<file path="src/rtl/iter_shift_unit.sv">
// Multi-cycle shift execution unit: decodes opcode/ffield into SLL/SRL/SRA/ROL and
// shifts the captured operand by up to STEP bits per cycle, with start/busy/done handshake.
module iter_shift_unit #(
  parameter int          WIDTH     = 16,
  parameter int          STEP      = 1,
  parameter logic [3:0]  SH_OPCODE = 4'b0000
) (
  input  logic                       clk,
  input  logic                       rst_n,
  input  logic                       start,
  input  logic [3:0]                 opcode,
  input  logic [3:0]                 ffield,
  input  logic [WIDTH-1:0]           operand,
  input  logic [$clog2(WIDTH)-1:0]   shamt,
  output logic                       busy,
  output logic                       done,
  output logic [WIDTH-1:0]           result,
  output logic [2:0]                 sh_op
);

  localparam int SHAMT_W = $clog2(WIDTH);
  localparam logic [SHAMT_W:0] STEP_W = (SHAMT_W+1)'(STEP);
  localparam logic [SHAMT_W:0] WIDTH_W = (SHAMT_W+1)'(WIDTH);

  localparam logic [2:0] OP_NONE = 3'b000;
  localparam logic [2:0] OP_SLL  = 3'b001;
  localparam logic [2:0] OP_SRL  = 3'b010;
  localparam logic [2:0] OP_SRA  = 3'b011;
  localparam logic [2:0] OP_ROL  = 3'b100;

  typedef enum logic [1:0] {
    S_IDLE,
    S_SHIFT,
    S_DONE
  } state_e;

  state_e             state_q, state_d;
  logic [WIDTH-1:0]   work_q, work_d;
  logic [WIDTH-1:0]   result_q, result_d;
  logic [SHAMT_W-1:0] remaining_q, remaining_d;
  logic [2:0]         sh_op_q, sh_op_d;

  logic [2:0]         decodedOp;
  logic [SHAMT_W-1:0] stepAmt;
  logic [WIDTH-1:0]   shiftedWork;

  function automatic logic [WIDTH-1:0] doShift(input logic [2:0] op,
                                               input logic [WIDTH-1:0] v,
                                               input logic [SHAMT_W-1:0] n);
    logic [SHAMT_W:0] back;
    logic [WIDTH-1:0] r;
    back = WIDTH_W - {1'b0, n};
    case (op)
      OP_SLL:  r = v << n;
      OP_SRL:  r = v >> n;
      OP_SRA:  r = $signed(v) >>> n;
      OP_ROL:  r = (v << n) | (v >> back);
      default: r = v;
    endcase
    return r;
  endfunction

  always_comb begin
    decodedOp = OP_NONE;
    if (opcode == SH_OPCODE) begin
      case (ffield)
        4'b0001: decodedOp = OP_SLL;
        4'b0010: decodedOp = OP_SRL;
        4'b0011: decodedOp = OP_SRA;
        4'b0100: decodedOp = OP_ROL;
        default: decodedOp = OP_NONE;
      endcase
    end
  end

  // A step of STEP bits never exceeds what is left; STEP==WIDTH always takes the remainder.
  always_comb begin
    stepAmt     = ({1'b0, remaining_q} >= STEP_W) ? STEP_W[SHAMT_W-1:0] : remaining_q;
    shiftedWork = doShift(sh_op_q, work_q, stepAmt);
  end

  always_ff @(posedge clk or negedge rst_n) begin
    if (!rst_n) begin
      state_q     <= S_IDLE;
      work_q      <= '0;
      result_q    <= '0;
      remaining_q <= '0;
      sh_op_q     <= OP_NONE;
    end else begin
      state_q     <= state_d;
      work_q      <= work_d;
      result_q    <= result_d;
      remaining_q <= remaining_d;
      sh_op_q     <= sh_op_d;
    end
  end

  always_comb begin
    state_d     = state_q;
    work_d      = work_q;
    result_d    = result_q;
    remaining_d = remaining_q;
    sh_op_d     = sh_op_q;
    case (state_q)
      S_IDLE, S_DONE: begin
        if (start) begin
          sh_op_d = decodedOp;
          if (decodedOp == OP_NONE || shamt == '0) begin
            state_d  = S_DONE;
            result_d = operand;
          end else begin
            state_d     = S_SHIFT;
            work_d      = operand;
            remaining_d = shamt;
          end
        end else begin
          state_d = S_IDLE;
        end
      end
      S_SHIFT: begin
        work_d      = shiftedWork;
        remaining_d = remaining_q - stepAmt;
        if (remaining_q == stepAmt) begin
          state_d  = S_DONE;
          result_d = shiftedWork;
        end
      end
      default: state_d = S_IDLE;
    endcase
  end

  always_comb begin
    busy   = (state_q == S_SHIFT);
    done   = (state_q == S_DONE);
    result = result_q;
    sh_op  = sh_op_q;
  end

endmodule

</file>
<file path="config.mk">
export PLATFORM = ihp-sg13g2
export DESIGN_NAME = iter_shift_unit
export DESIGN_NICKNAME = d
export VERILOG_FILES = /design/src/rtl/iter_shift_unit.sv
export SDC_FILE = /design/constraint.sdc
export NUM_CORES = 1
export LEC_CHECK = 0
export BUFFER_PORTS_ARGS = -buffer_cell sg13g2_buf_1
export CORE_UTILIZATION = 30
export CTS_CLUSTER_SIZE = 7
export DETAILED_ROUTE_END_ITERATION = 12
export GPL_TIMING_DRIVEN = 0
export PLACE_DENSITY = 0.5
export SLEW_MARGIN = 20
export SYNTH_ARGS = -nofsm -noshare
export SYNTH_HDL_FRONTEND = slang
export SYNTH_SLANG_ARGS = --single-unit
</file>
<file path="constraint.sdc">
create_clock -name clk -period 1.3 [get_ports clk]
set_input_delay 0.13 -clock clk [delete_from_list [all_inputs] [get_ports clk]]
set_output_delay 0.13 -clock clk [all_outputs]
set_load 0.1 [all_outputs]
</file>
Word level (Yosys, flattened, before mapping)
Cells that the tools add are included.
- register bits after elaboration: 41
- latch bits: 0
- bits in writable memories: 0
- memory bits (read-only): 0
- input port bits: 31
- output and inout bits: 21
- memories kept: 0
- $add $sub $neg: 2
- multipliers: 0
- div/mod/pow operators: 0
- $lt $le $gt $ge: 1
- equal/unequal tests: 15
- shift operators: 4
- mux-type cells: 18
- bitwise gates (word level): 1
- reductions and logical operators: 10
- operator list (operator ; count):
    16-bit 2-to-1 mux ; 5
    16-bit case mux with 2 select lines ; 2
    16-bit case mux with 4 select lines ; 1
    16-bit OR ; 1
    16-bit by 4-bit left shift with 16-bit output ; 1
    16-bit by 4-bit right shift with 16-bit output ; 1
    16-bit by 5-bit right shift with 16-bit output ; 1
    16-bit by 4-bit >>> shifter with 16-bit output ; 1
    4-bit 2-to-1 mux ; 3
    3-bit case mux with 4 select lines ; 1
    4-bit by 2-bit == test with 1-bit output, second input constant ; 2
    4-bit zero test ; 2
    4-bit case mux with 2 select lines ; 1
    3-bit by 2-bit == test with 1-bit output, second input constant ; 2
    2-bit 2-to-1 mux ; 3
    2-bit inequality test, second input constant ; 3
    5-bit by 4-bit subtractor with 5-bit output, first input constant ; 1
    4-bit by 1-bit == test with 1-bit output, second input constant ; 1
    4-bit by 3-bit == test with 1-bit output, second input constant ; 1
    4-bit == test ; 1
    4-bit by 1-bit greater-or-equal comparator with 1-bit output, second input constant ; 1
    2-bit case mux with 2 select lines ; 1
    4-bit AND reduction ; 1
    4-bit subtractor ; 1
    13 further kinds ; 13

Depth between registers and ports, before layout
Gate-level depths: netlist (run 1).
- depth after elaboration: 8
- depth in mapped cells: 8
- gate-level depth less buffers: 6

Worst setup path before layout (run 1)
Ideal clock, no wire load.
- kind: flip-flop to flip-flop
- start: register sh_op_q[2], in the netlist sh_op[2]
- end: register work_q[10]
- setup time: 0.120 ns
- data arrival time: 1.409 ns
- data required time: 1.180 ns
- setup slack: -0.229 ns
- cell stages (with the launch flop): 8
- cell sequence: dfrbpq_1 -> buf_4 -> or3_1 -> buf_2 -> nand2_1 -> a221oi_1 -> a22oi_1 -> a21o_1
- word-level cells in the longest chain between the ends: 3
- RTL lines (what ; RTL line ; text):
    start, declared ; 41 ; logic [2:0] sh_op_q, sh_op_d;
    start signal, assigned ; 94 ; sh_op_q <= sh_op_d;
    3-bit == test, or another cell as far along ; 53 ; case (op)
    16-bit case mux with 4 select lines * ; 53 ;
    16-bit case mux with 2 select lines * ; 104 ; case (state_q)
    end signal, assigned ; 91 ; work_q <= work_d;
    end, declared ; 38 ; logic [WIDTH-1:0] work_q, work_d;
Every way passes the cells marked *; elsewhere a longest branch is shown, timed or not.
A chain may end at the register's enable or synchronous reset.

Final worst setup path (run 1)
- start: register remaining_q[0]
- end: register work_q[6]
- word-level cells in the longest chain between the ends: 7
- RTL lines (what ; RTL line ; text):
    start, declared ; 40 ; logic [SHAMT_W-1:0] remaining_q, remaining_d;
    start signal, assigned ; 93 ; remaining_q <= remaining_d;
    4-bit by 1-bit greater-or-equal comparator with 1-bit output ; 78 ; stepAmt = ({1'b0, remaining_q} >= STEP_W) ? STEP_W[SHAMT_W-1:0] : remaining_q;
    4-bit 2-to-1 mux * ; 78 ;
    5-bit by 4-bit subtractor with 5-bit output ; 52 ; back = WIDTH_W - {1'b0, n};
    16-bit by 5-bit right shift with 16-bit output ; 57 ; OP_ROL: r = (v << n) | (v >> back);
    16-bit OR ; 57 ;
    16-bit case mux with 4 select lines * ; 53 ;
    16-bit case mux with 2 select lines * ; 104 ;
Marked as above.

==> results of run 1 <==
-- worst max-delay path by stage --
stage	endpoint	start
final	work_q[6]$_DFFE_PN0P_	remaining_q[0]$_DFFE_PN0P_
after global routing	result[12]$_DFFE_PN0P_	remaining_q[0]$_DFFE_PN0P_
after CTS	result[15]$_DFFE_PN0P_	sh_op[1]$_DFFE_PN0P_
after detailed placement	result[12]$_DFFE_PN0P_	remaining_q[3]$_DFFE_PN0P_
after global placement	result[1]$_DFFE_PN0P_	rst_n
after floorplan	result[15]$_DFFE_PN0P_	sh_op[1]$_DFFE_PN0P_
-- cells in the mapped netlist (all sizes together) --
master / n / share of area [%]
or4: 3 / 0.87
or3: 2 / 0.51
nand3b: 5 / 1.3
a21o: 17 / 4.3
and2: 2 / 0.36
a21oi: 26 / 4.7
mux2: 35 / 13
nand3: 16 / 2.9
xnor2: 1 / 0.29
nor2: 18 / 2.6
nand2: 24 / 3.5
nor4: 6 / 1.7
a221oi: 11 / 3.2
and3: 7 / 1.8
o21ai: 24 / 4.4
or2: 3 / 0.55
nor2b: 3 / 0.62
nand2b: 4 / 0.73
dfrbpq: 41 / 40
nand4: 7 / 1.5
buf: 23 / 5.1
inv: 20 / 2.2
nor3: 3 / 0.69
a22oi: 14 / 3.0
-- per-layer routing --
layer	wire, um	share of wire [%]	GRT usage (%)	up-vias
Metal5	1	0.0074	0	-
Metal1	-	-	-	1410
Metal3	6400	47	11.7	91
Metal4	547	4.1	0	2
Metal2	6560	49	16.1	1359
-- critical path, delay by kind of cell, from the launching register on --
family	cells	cell delay, ns
flip-flops	1	0.20
AO/OA/AOI/OAI	2	0.30
multiplexers	1	0.15
buffers and inverters	3	0.32
AND/OR/NAND/NOR	2	0.23
-- repair_timing --
| action | 4_1_cts | 5_1_grt |
|---|---|---|
| setup endpoints to repair | 38 | 35 |
| pin swaps | 19 | 23 |
| resized for setup | 51 | 30 |
| setup buffers | 16 | 14 |
-- flip-flops by register name, indices dropped and copies added (netlist names) --
name         count
sh_op            3
state_q          2
remaining_q      4
work_q          16
result          16
-- stage by stage --
stage          cells  hold slack, ns
2_1_floorplan    315           0.227
4_1_cts          422          0.0844
3_3_place_gp     366           0.297
5_1_grt          434          0.0708
6_report         434          0.0996
3_5_place_dp     393           0.302
-- cell type report --
type / count / share of cell area [%]
Inverter: 20 / 1.71
Multi-Input combinational cell: 231 / 42.1
Timing Repair Buffer: 106 / 17.9
Clock inverter: 7 / 0.590
Buffer: 20 / 4.44
Sequential cell: 41 / 31.3
Clock buffer: 9 / 2.02
-- power breakdown --
group	internal [W]	switching, W
registers	0.00200	0.000161
logic	0.000728	0.000703
clock network	0.000271	0.000312
-- cell families after synthesis --
family                 synth area share, %
AO/OA/AOI/OAI                         19.7
XOR/XNOR                             0.291
buffers and inverters                 7.27
flip-flops                            40.2
multiplexers                          12.9
AND/OR/NAND/NOR                       19.7
==> run metrics, run 1 <==
Syn-to-layout area delta=29.5%; synthesized area=0.00499 mm2; leakage power=638 nW; reg2reg setup slack=-0.03 ns; First-pass DRT Iterations=6; IR Drop Worst-Case VDD=5290 uV; Worst-Margin Slew=0.434 ns; first-pass GRT wire length=20200 um; status=finished, violations left; n_taps=0; PwrDens=647 mW/mm2; Avg Vias per Cell=6.59; Port Buffer Count=51; Final Cell Area=0.00646 mm2; DR WL/cell=31.1 um; vias in the first global route=2923; Util after Layout=40.3%; fin worst setup slack=-0.0279 ns; Hold EP=result[1]$_DFFE_PN0P_; # DRC=0; RePlAce Congestion=0.536; deepest clock path buffer count=2; worst skew pair latency=0.23 ns; CP arrival=1.45 ns; initial drt markers=198; commonest cells after routing, fill and taps aside=83 x buf_1, 34 x dfrbpq_1, 31 x mux2_1; I/O pin total=52; # setup viols final=3; critical path endpoint category=flop; Setup TNS=-0.0350 ns; Crit Reg-Reg Startpoint=remaining_q[0]$_DFFE_PN0P_; core box area=0.0160 mm2; Avg Cell Area, Syn=15.8 um2; CTS tree=built; Max Cap Viol=0; worst-path cell with the longest stage delay=dfrbpq_2; Cells after Synth=315; crit path cell chain=nor4_2 > buf_8 > buf_16 > mux2_1 > a221oi_1 > buf_1 > nor2_1 > a21o_1; CP Launch Type=flop; Rel. slew slack=82.7%; Site Rows=33; max frequency=753 MHz; Final Cycle Share=102%; FF+latch area=0.00202 mm2; worst hold path startpoint=operand[1]; Max Transition Viols Final=0; Final min period=1.33 ns; Place WS=-0.509 ns; flops & latches, synth=41; critical path class=flop to flop; CTS H-tree lvls=3; die area=0.0269 mm2; ant diodes=0; initial antenna violation count=0; area of the multi-input gates=0.00272 mm2; cts hold-fix bufs=0; RSZ-0062 raised after global routing=true; Power, Total=0.00418 W; Synth cell types=31; sequential area share after synthesis=40.2%; Setup Skew=0.00591 ns; most common cell after layout, fill and taps aside=buf_1; syn nets=346; fill count=1013; Final HPWL DP=10200 um; max-fanout violation count=0; grt total ovfl=0; DR vias=2862; largest net degree at the start of global routing=9; violations in the final reports=setup timing; Final Hold Vio Count=0; Placed Area=0.00558 mm2; DIE HEIGHT=164 um; CP max FO=7; share of cells above drive strength 1=19.8%; R2R depth=8; Overall Global Routing Usage=6.86%; clk sinks=41; chip width=164 um; Final nets=460; Yosys Warn Count=1; Worst Hold Class=input port to flop; Critical Path RT=1.42 ns; number of routed nets with antenna violations=0; Initial Util=31.1%; total CTS buffers=9; CTS clk-pin slew, worst paths=0.05 ns; WL final=13500 um; Min-Delay Path Depth=2; CP peak stage delay=0.20 ns; Root Driver=buf_4; FF-to-FF End=work_q[6]$_DFFE_PN0P_
No activity file was read; power rests on OpenSTA's default activity.
==> run 2: changes to the inputs <==
--- a/config.mk
+++ b/config.mk
@@ -6,11 +6,13 @@
 export NUM_CORES = 1
 export LEC_CHECK = 0
 export BUFFER_PORTS_ARGS = -buffer_cell sg13g2_buf_1
+export CAP_MARGIN = 20
 export CORE_UTILIZATION = 30
 export CTS_CLUSTER_SIZE = 7
 export DETAILED_ROUTE_END_ITERATION = 12
 export GPL_TIMING_DRIVEN = 0
-export PLACE_DENSITY = 0.5
+export PLACE_DENSITY = 0.54
+export SETUP_SLACK_MARGIN = 0.02
 export SLEW_MARGIN = 20
 export SYNTH_ARGS = -nofsm -noshare
 export SYNTH_HDL_FRONTEND = slang
==> run 2 against run 1 <==
Effect of this change: the flow still finishes with violations (setup timing); non-clock buffer count grew 1; largest power group unchanged; worst setup slack lost 0.018 ns; clock skew grew 0.00081 ns; critical path type unchanged; maximum frequency shrank 1.3%.
==> run metrics, run 2 (synthesis results as in run 1) <==
CP Launch Type=flop; worst hold margin=0.104 ns (+0.00394 ns); RSZ-0062 raised after global routing=true; R2R depth=10 (+2); Max Transition Viols Final=0 (unchanged); RePlAce Congestion=0.510 (-4.8%); Final nets=461 (+0.22%); DR vias=2884 (+0.77%); CTS tree=built; crit path cell chain=nor4_2 > buf_8 > buf_16 > buf_16 > buf_16 > nand2_2 > o21ai_1 > a221oi_1 > buf_2 > o21ai_1; # setup viols final=9 (+6); leakage power=633 nW (-0.81%); Syn-to-layout area delta=29.4% (about the same); # DRC=0 (unchanged); Setup Skew=0.00672 ns (+0.000812 ns); max-fanout violation count=0 (unchanged); CP delay by family, top=buffers and inverters; reg2reg setup slack=-0.05 ns (-0.02 ns); die area=0.0269 mm2 (unchanged); chip width=164 um (unchanged); Avg Vias per Cell=6.63 (+0.54%); PwrDens=653 mW/mm2 (+1.0%); critical path endpoint category=flop; Final Cycle Share=104% (+1.4 points); vias in the first global route=2956 (+1.1%); most common cell after layout, fill and taps aside=buf_1; area of the multi-input gates=0.00273 mm2 (+0.20%); Overall Global Routing Usage=6.80% (-0.060 points); Worst Hold Class=input port to flop; routed wl Metal3=6370 um (-0.45%); core box area=0.0160 mm2 (unchanged); Max Cap Viol=0 (unchanged); Final HPWL DP=10100 um (-1.7%); clk sinks=41 (unchanged); I/O pin total=52 (unchanged); CTS H-tree lvls=3 (unchanged); Port Buffer Count=51 (unchanged); max frequency=743 MHz (-1.3%); IR Drop Worst-Case VDD=9060 uV (+71%); initial antenna violation count=0 (unchanged); Site Rows=33 (unchanged); CP max FO=8 (+1); worst skew pair latency=0.23 ns (about the same); deepest clock path buffer count=2 (unchanged); Metal2 WL=6450 um (-1.7%); CP peak stage delay=0.24 ns (+0.04 ns); FF-to-FF End=result[14]$_DFFE_PN0P_; Final min period=1.35 ns (+0.0178 ns); FF+latch area=0.00202 mm2 (about the same); ant diodes=0 (unchanged); Levels on crit path=10 (+2); Power, Total=0.00422 W (+0.97%); violations in the final reports=setup timing; n_taps=0 (unchanged); fin worst setup slack=-0.0457 ns (-0.0178 ns); Initial Util=31.1% (unchanged); critical path class=flop to flop; initial drt markers=186 (-6.1%); Crit Reg-Reg Startpoint=remaining_q[0]$_DFFE_PN0P_; DIE HEIGHT=164 um (unchanged); CP endpoint=result[14]$_DFFE_PN0P_; commonest cells after routing, fill and taps aside=83 x buf_1, 33 x dfrbpq_1, 31 x mux2_1; cts hold-fix bufs=0 (unchanged); largest net degree at the start of global routing=9 (unchanged); crit path from=remaining_q[0]$_DFFE_PN0P_; status=finished, violations left; number of routed nets with antenna violations=0 (unchanged); fill count=1033 (+2.0%); CP bufs+invs=5 (+2); grt total ovfl=0 (unchanged); DR WL Metal4=514 um (-6.0%); Critical Path RT=1.40 ns (-0.02 ns); most frequent CP cell=buf_16; WL final=13400 um (-1.1%); DR WL/cell=30.7 um (-1.4%); worst-path cell with the longest stage delay=nor4_2; Rel. slew slack=82.7% (about the same); CP arrival=1.44 ns (about the same); total CTS buffers=9 (unchanged); share of cells above drive strength 1=20.5% (+0.64 points); Root Driver=buf_4; CTS clk-pin slew, worst paths=0.05 ns (about the same); Worst-Margin Slew=0.434 ns (+0.0000954 ns); First-pass DRT Iterations=4 (-2); Final Hold Vio Count=0 (unchanged); first-pass GRT wire length=20300 um (+0.18%)
[run 2: changes by cell type in the layout (fill, tap and decap cells not counted), sizes merged]
cell,previous run,this run
buf,135,136
[run 2: cell type report]
class,instances,area share (%)
Clock inverter,7,0.590
Sequential cell,41,31.3
Timing Repair Buffer,106,17.1
Clock buffer,9,2.02
Multi-Input combinational cell,231,42.2
Inverter,20,1.71
Buffer,21,5.05
[run 2: worst min-delay path by stage]
stage	startpoint	endpoint	slack, ns	cells after the start
3_3_place_gp	result[7]$_DFFE_PN0P_	result[7]$_DFFE_PN0P_	0.28	2
5_1_grt	operand[3]	result[3]$_DFFE_PN0P_	0.08	2
2_1_floorplan	rst_n	remaining_q[0]$_DFFE_PN0P_	0.23	0
3_5_place_dp	result[14]$_DFFE_PN0P_	result[14]$_DFFE_PN0P_	0.29	2
4_1_cts	operand[3]	result[3]$_DFFE_PN0P_	0.09	2
6_report	operand[3]	result[3]$_DFFE_PN0P_	0.10	2
[run 2: power breakdown]
group / switching (W) / internal [W]
Sequential: 0.000158 / 0.00200
Clock: 0.000318 / 0.000271
Combinational: 0.000712 / 0.000757
[run 2: layer usage]
metal	global-route usage [%]	vias to the layer above	part of all wire (%)
Metal1	-	1423	-
Metal2	16.1	1368	48
Metal3	11.6	90	48
Metal4	0	3	3.8
Metal5	0	-	0.18
[run 2: stage by stage]
stage | TNS [ns] | cells | setup slack (ns) | area, um2 | util [%]
6_report | -0.156 | 435 | -0.0457 | 6460 | 40.3
5_1_grt | -1.02 | 435 | -0.0803 | 6460 | 40.3
4_1_cts | -0.000114 | 430 | -0.000114 | 6260 | 39.0
3_5_place_dp | -11.68 | 393 | -0.502 | 5590 | 34.8
3_3_place_gp | -8.90 | 366 | -0.185 | 5400 | 33.6
2_1_floorplan | 0 | 315 | 0.0128 | 5030 | -
[run 2: timing repair]
action,CTS,global route
setup buffers,23,7
pin swaps,16,25
gates resized for setup,58,24
endpoints found under the setup margin,38,37
==> run 3: changes to the inputs <==
--- a/config.mk
+++ b/config.mk
@@ -11,7 +11,7 @@
 export CTS_CLUSTER_SIZE = 7
 export DETAILED_ROUTE_END_ITERATION = 12
 export GPL_TIMING_DRIVEN = 0
-export PLACE_DENSITY = 0.54
+export PLACE_DENSITY = 0.53
 export SETUP_SLACK_MARGIN = 0.02
 export SLEW_MARGIN = 20
 export SYNTH_ARGS = -nofsm -noshare
==> constraint.sdc (replaced) <==
create_clock -name clk -period 1.29 [get_ports clk]
set_input_delay 0.129 -clock clk [delete_from_list [all_inputs] [get_ports clk]]
set_output_delay 0.129 -clock clk [all_outputs]
set_load 0.1 [all_outputs]
==> run 3 against run 2 <==
Effect of this change: the flow still finishes with violations (setup timing); sequential power about the same; sequential share of layout area shrank 0.36 points; maximum frequency is 1.6% lower; flip-flop and latch count unchanged; register-to-register slack got worse by 0.03 ns; largest power group unchanged.
==> run metrics, run 3 (synthesis results as in run 1) <==
status=finished, violations left; violations in the final reports=setup timing; worst-path cell with the longest stage delay=dfrbpq_2; IR Drop Worst-Case VDD=4810 uV (-47%); number of routed nets with antenna violations=0 (unchanged); # setup viols final=13 (+4); CTS clk-pin slew, worst paths=0.05 ns (about the same); share of cells above drive strength 1=20.1% (-0.33 points); crit path cell chain=nor4_2 > buf_2 > buf_16 > buf_16 > buf_16 > o21ai_1 > a221oi_1 > buf_2 > o21ai_1; DR WL/cell=31.6 um (+3.1%); initial drt markers=242 (+30%); critical path class=flop to flop; CP max FO=8 (unchanged); fin worst setup slack=-0.0771 ns (-0.0314 ns); CP peak stage delay=0.21 ns (-0.03 ns); Site Rows=33 (unchanged); core box area=0.0160 mm2 (unchanged); total CTS buffers=9 (unchanged); deepest clock path buffer count=2 (unchanged); max frequency=731 MHz (-1.6%); CTS tree=built; RSZ-0062 raised after global routing=true; Root Driver=buf_4; Final min period=1.37 ns (+0.0214 ns); PwrDens=662 mW/mm2 (+1.3%); max-fanout violation count=0 (unchanged); Crit Reg-Reg Startpoint=remaining_q[2]$_DFFE_PN0P_; Worst Hold Class=input port to flop; Rel. slew slack=82.7% (about the same); Max Cap Viol=0 (unchanged); CP arrival=1.49 ns (+0.05 ns); Place WS=-0.525 ns (-0.0233 ns); Syn-to-layout area delta=31.0%; initial antenna violation count=0 (unchanged); first-pass GRT wire length=21500 um (+5.9%); chip width=164 um (unchanged); DR WL Metal4=800 um (+56%); R2R depth=9 (-1); CP bufs+invs=5 (unchanged); Overall Global Routing Usage=7.26% (+0.46 points); vias in the first global route=3056 (+3.4%); Port Buffer Count=51 (unchanged); Logic pwr share=35.4% (+0.6 points); Initial Util=31.1% (unchanged); CP delay by family, top=buffers and inverters; Max Transition Viols Final=0 (unchanged); commonest cells after routing, fill and taps aside=94 x buf_1, 33 x dfrbpq_1, 31 x mux2_1; Levels on crit path=9 (-1); n_taps=0 (unchanged); crit path from=remaining_q[2]$_DFFE_PN0P_; CTS H-tree lvls=3 (unchanged); First-pass DRT Iterations=4 (unchanged); Critical Path RT=1.41 ns (about the same); ant diodes=0 (unchanged); clk sinks=41 (unchanged); largest net degree at the start of global routing=9 (unchanged); FF-to-FF End=result[14]$_DFFE_PN0P_; worst skew pair latency=0.24 ns (about the same); DR vias=2943 (+2.0%); sequential power share=50.5% (-0.7 points); leakage power=632 nW (-0.24%); P_sw=0.00125 W (+5.1%); reg2reg setup slack=-0.08 ns (-0.03 ns); I/O pin total=52 (unchanged); switching share of power=28.9% (+0.71 points); Final nets=473 (+2.6%); most common cell after layout, fill and taps aside=buf_1; die area=0.0269 mm2 (unchanged); routed wl Metal3=6440 um (+1.1%); CP endpoint=result[14]$_DFFE_PN0P_; grt total ovfl=0 (unchanged); CP Launch Type=flop; Worst-Margin Slew=0.435 ns (+0.000359 ns); Avg Vias per Cell=6.58 (-0.69%); # DRC=0 (unchanged); DIE HEIGHT=164 um (unchanged); critical path endpoint category=flop; Setup Skew=0.00796 ns (+0.00124 ns); Internal=0.00308 W (+1.5%); Setup TNS=-0.479 ns (-0.322 ns); RePlAce Congestion=0.504 (-1.3%); Final HPWL DP=10200 um (+1.4%); WL final=14100 um (+5.9%); Final Hold Vio Count=0 (unchanged); Metal2 WL=6900 um (+7.1%); most frequent CP cell=buf_16; Final Cycle Share=106% (+2.5 points); clock power share=14.0% (about the same)
==> run 3: changes by cell type in the layout (fill, tap and decap cells not counted), sizes merged <==
cell	delta
buf	+12
==> run 3: power groups by stage <==
| stage | Clock, W | Sequential (W) | Combinational, W |
|---|---|---|---|
| finish | 0.000608 | 0.00219 | 0.00153 |
| global route | 0.000679 | 0.00221 | 0.00162 |
| CTS | 0.000623 | 0.00218 | 0.00148 |
| detailed placement | 0 | 0.00220 | 0.00108 |
| global placement | 0 | 0.00220 | 0.00102 |
| floorplan | 0 | 0.00234 | 0.000657 |
==> run 3: cell type report <==
type	instances	area, um2
flip-flops and latches	41	2020
multi-input cells	231	2720
clock inverters	7	38.1
repair buffers	119	1210
inverters	20	111
fillers	1018	9510
clock buffers	9	131
plain buffers	20	308
==> run 3: routing by layer <==
layer	GRT usage [%]	part of all wire (%)	up-vias
Metal1	-	-	1444
Metal2	17.5	49	1387
Metal5	0	0	-
Metal4	0.323	5.7	0
Metal3	11.8	46	112
==> run 3: tightest hold or removal path: cells and delay by family <==
kind / cells / cell delay, ns
buf+inv: 1 / 0.08
compound gates: 1 / 0.05
simple gates: 1 / 0.04
==> run 3: how the worst min path moves through the flow <==
| stage | from | to | slack, ns | cells after the start |
|---|---|---|---|---|
| after floorplan | rst_n | remaining_q[0]$_DFFE_PN0P_ | 0.23 | 0 |
| after global placement | result[7]$_DFFE_PN0P_ | result[7]$_DFFE_PN0P_ | 0.28 | 2 |
| after detailed placement | result[7]$_DFFE_PN0P_ | result[7]$_DFFE_PN0P_ | 0.29 | 2 |
| after CTS | operand[5] | result[5]$_DFFE_PN0P_ | 0.09 | 2 |
| after global routing | operand[5] | result[5]$_DFFE_PN0P_ | 0.08 | 2 |
| final | ffield[0] | sh_op[0]$_DFFE_PN0P_ | 0.10 | 3 |
==> run 3: timing repair <==
action,in CTS,in global routing
hold buffers,0,0
setup buffers,30,11
setup endpoints to repair,38,36
endpoints found under the hold margin,0,0
gates cloned,0,0
gates resized for setup,68,13
pin swaps,27,22
==> run 3: stage by stage <==
step | instance area, um2 | cells | util (%) | hold slack (ns) | power [W]
CTS | 6420 | 438 | 40.0 | 0.0872 | 0.00428
floorplan | 5030 | 315 | - | 0.226 | 0.00299
global placement | 5400 | 366 | 33.6 | 0.284 | 0.00322
global route | 6540 | 447 | 40.7 | 0.0785 | 0.00451
finish | 6540 | 447 | 40.7 | 0.102 | 0.00433
detailed placement | 5600 | 394 | 34.9 | 0.288 | 0.00328
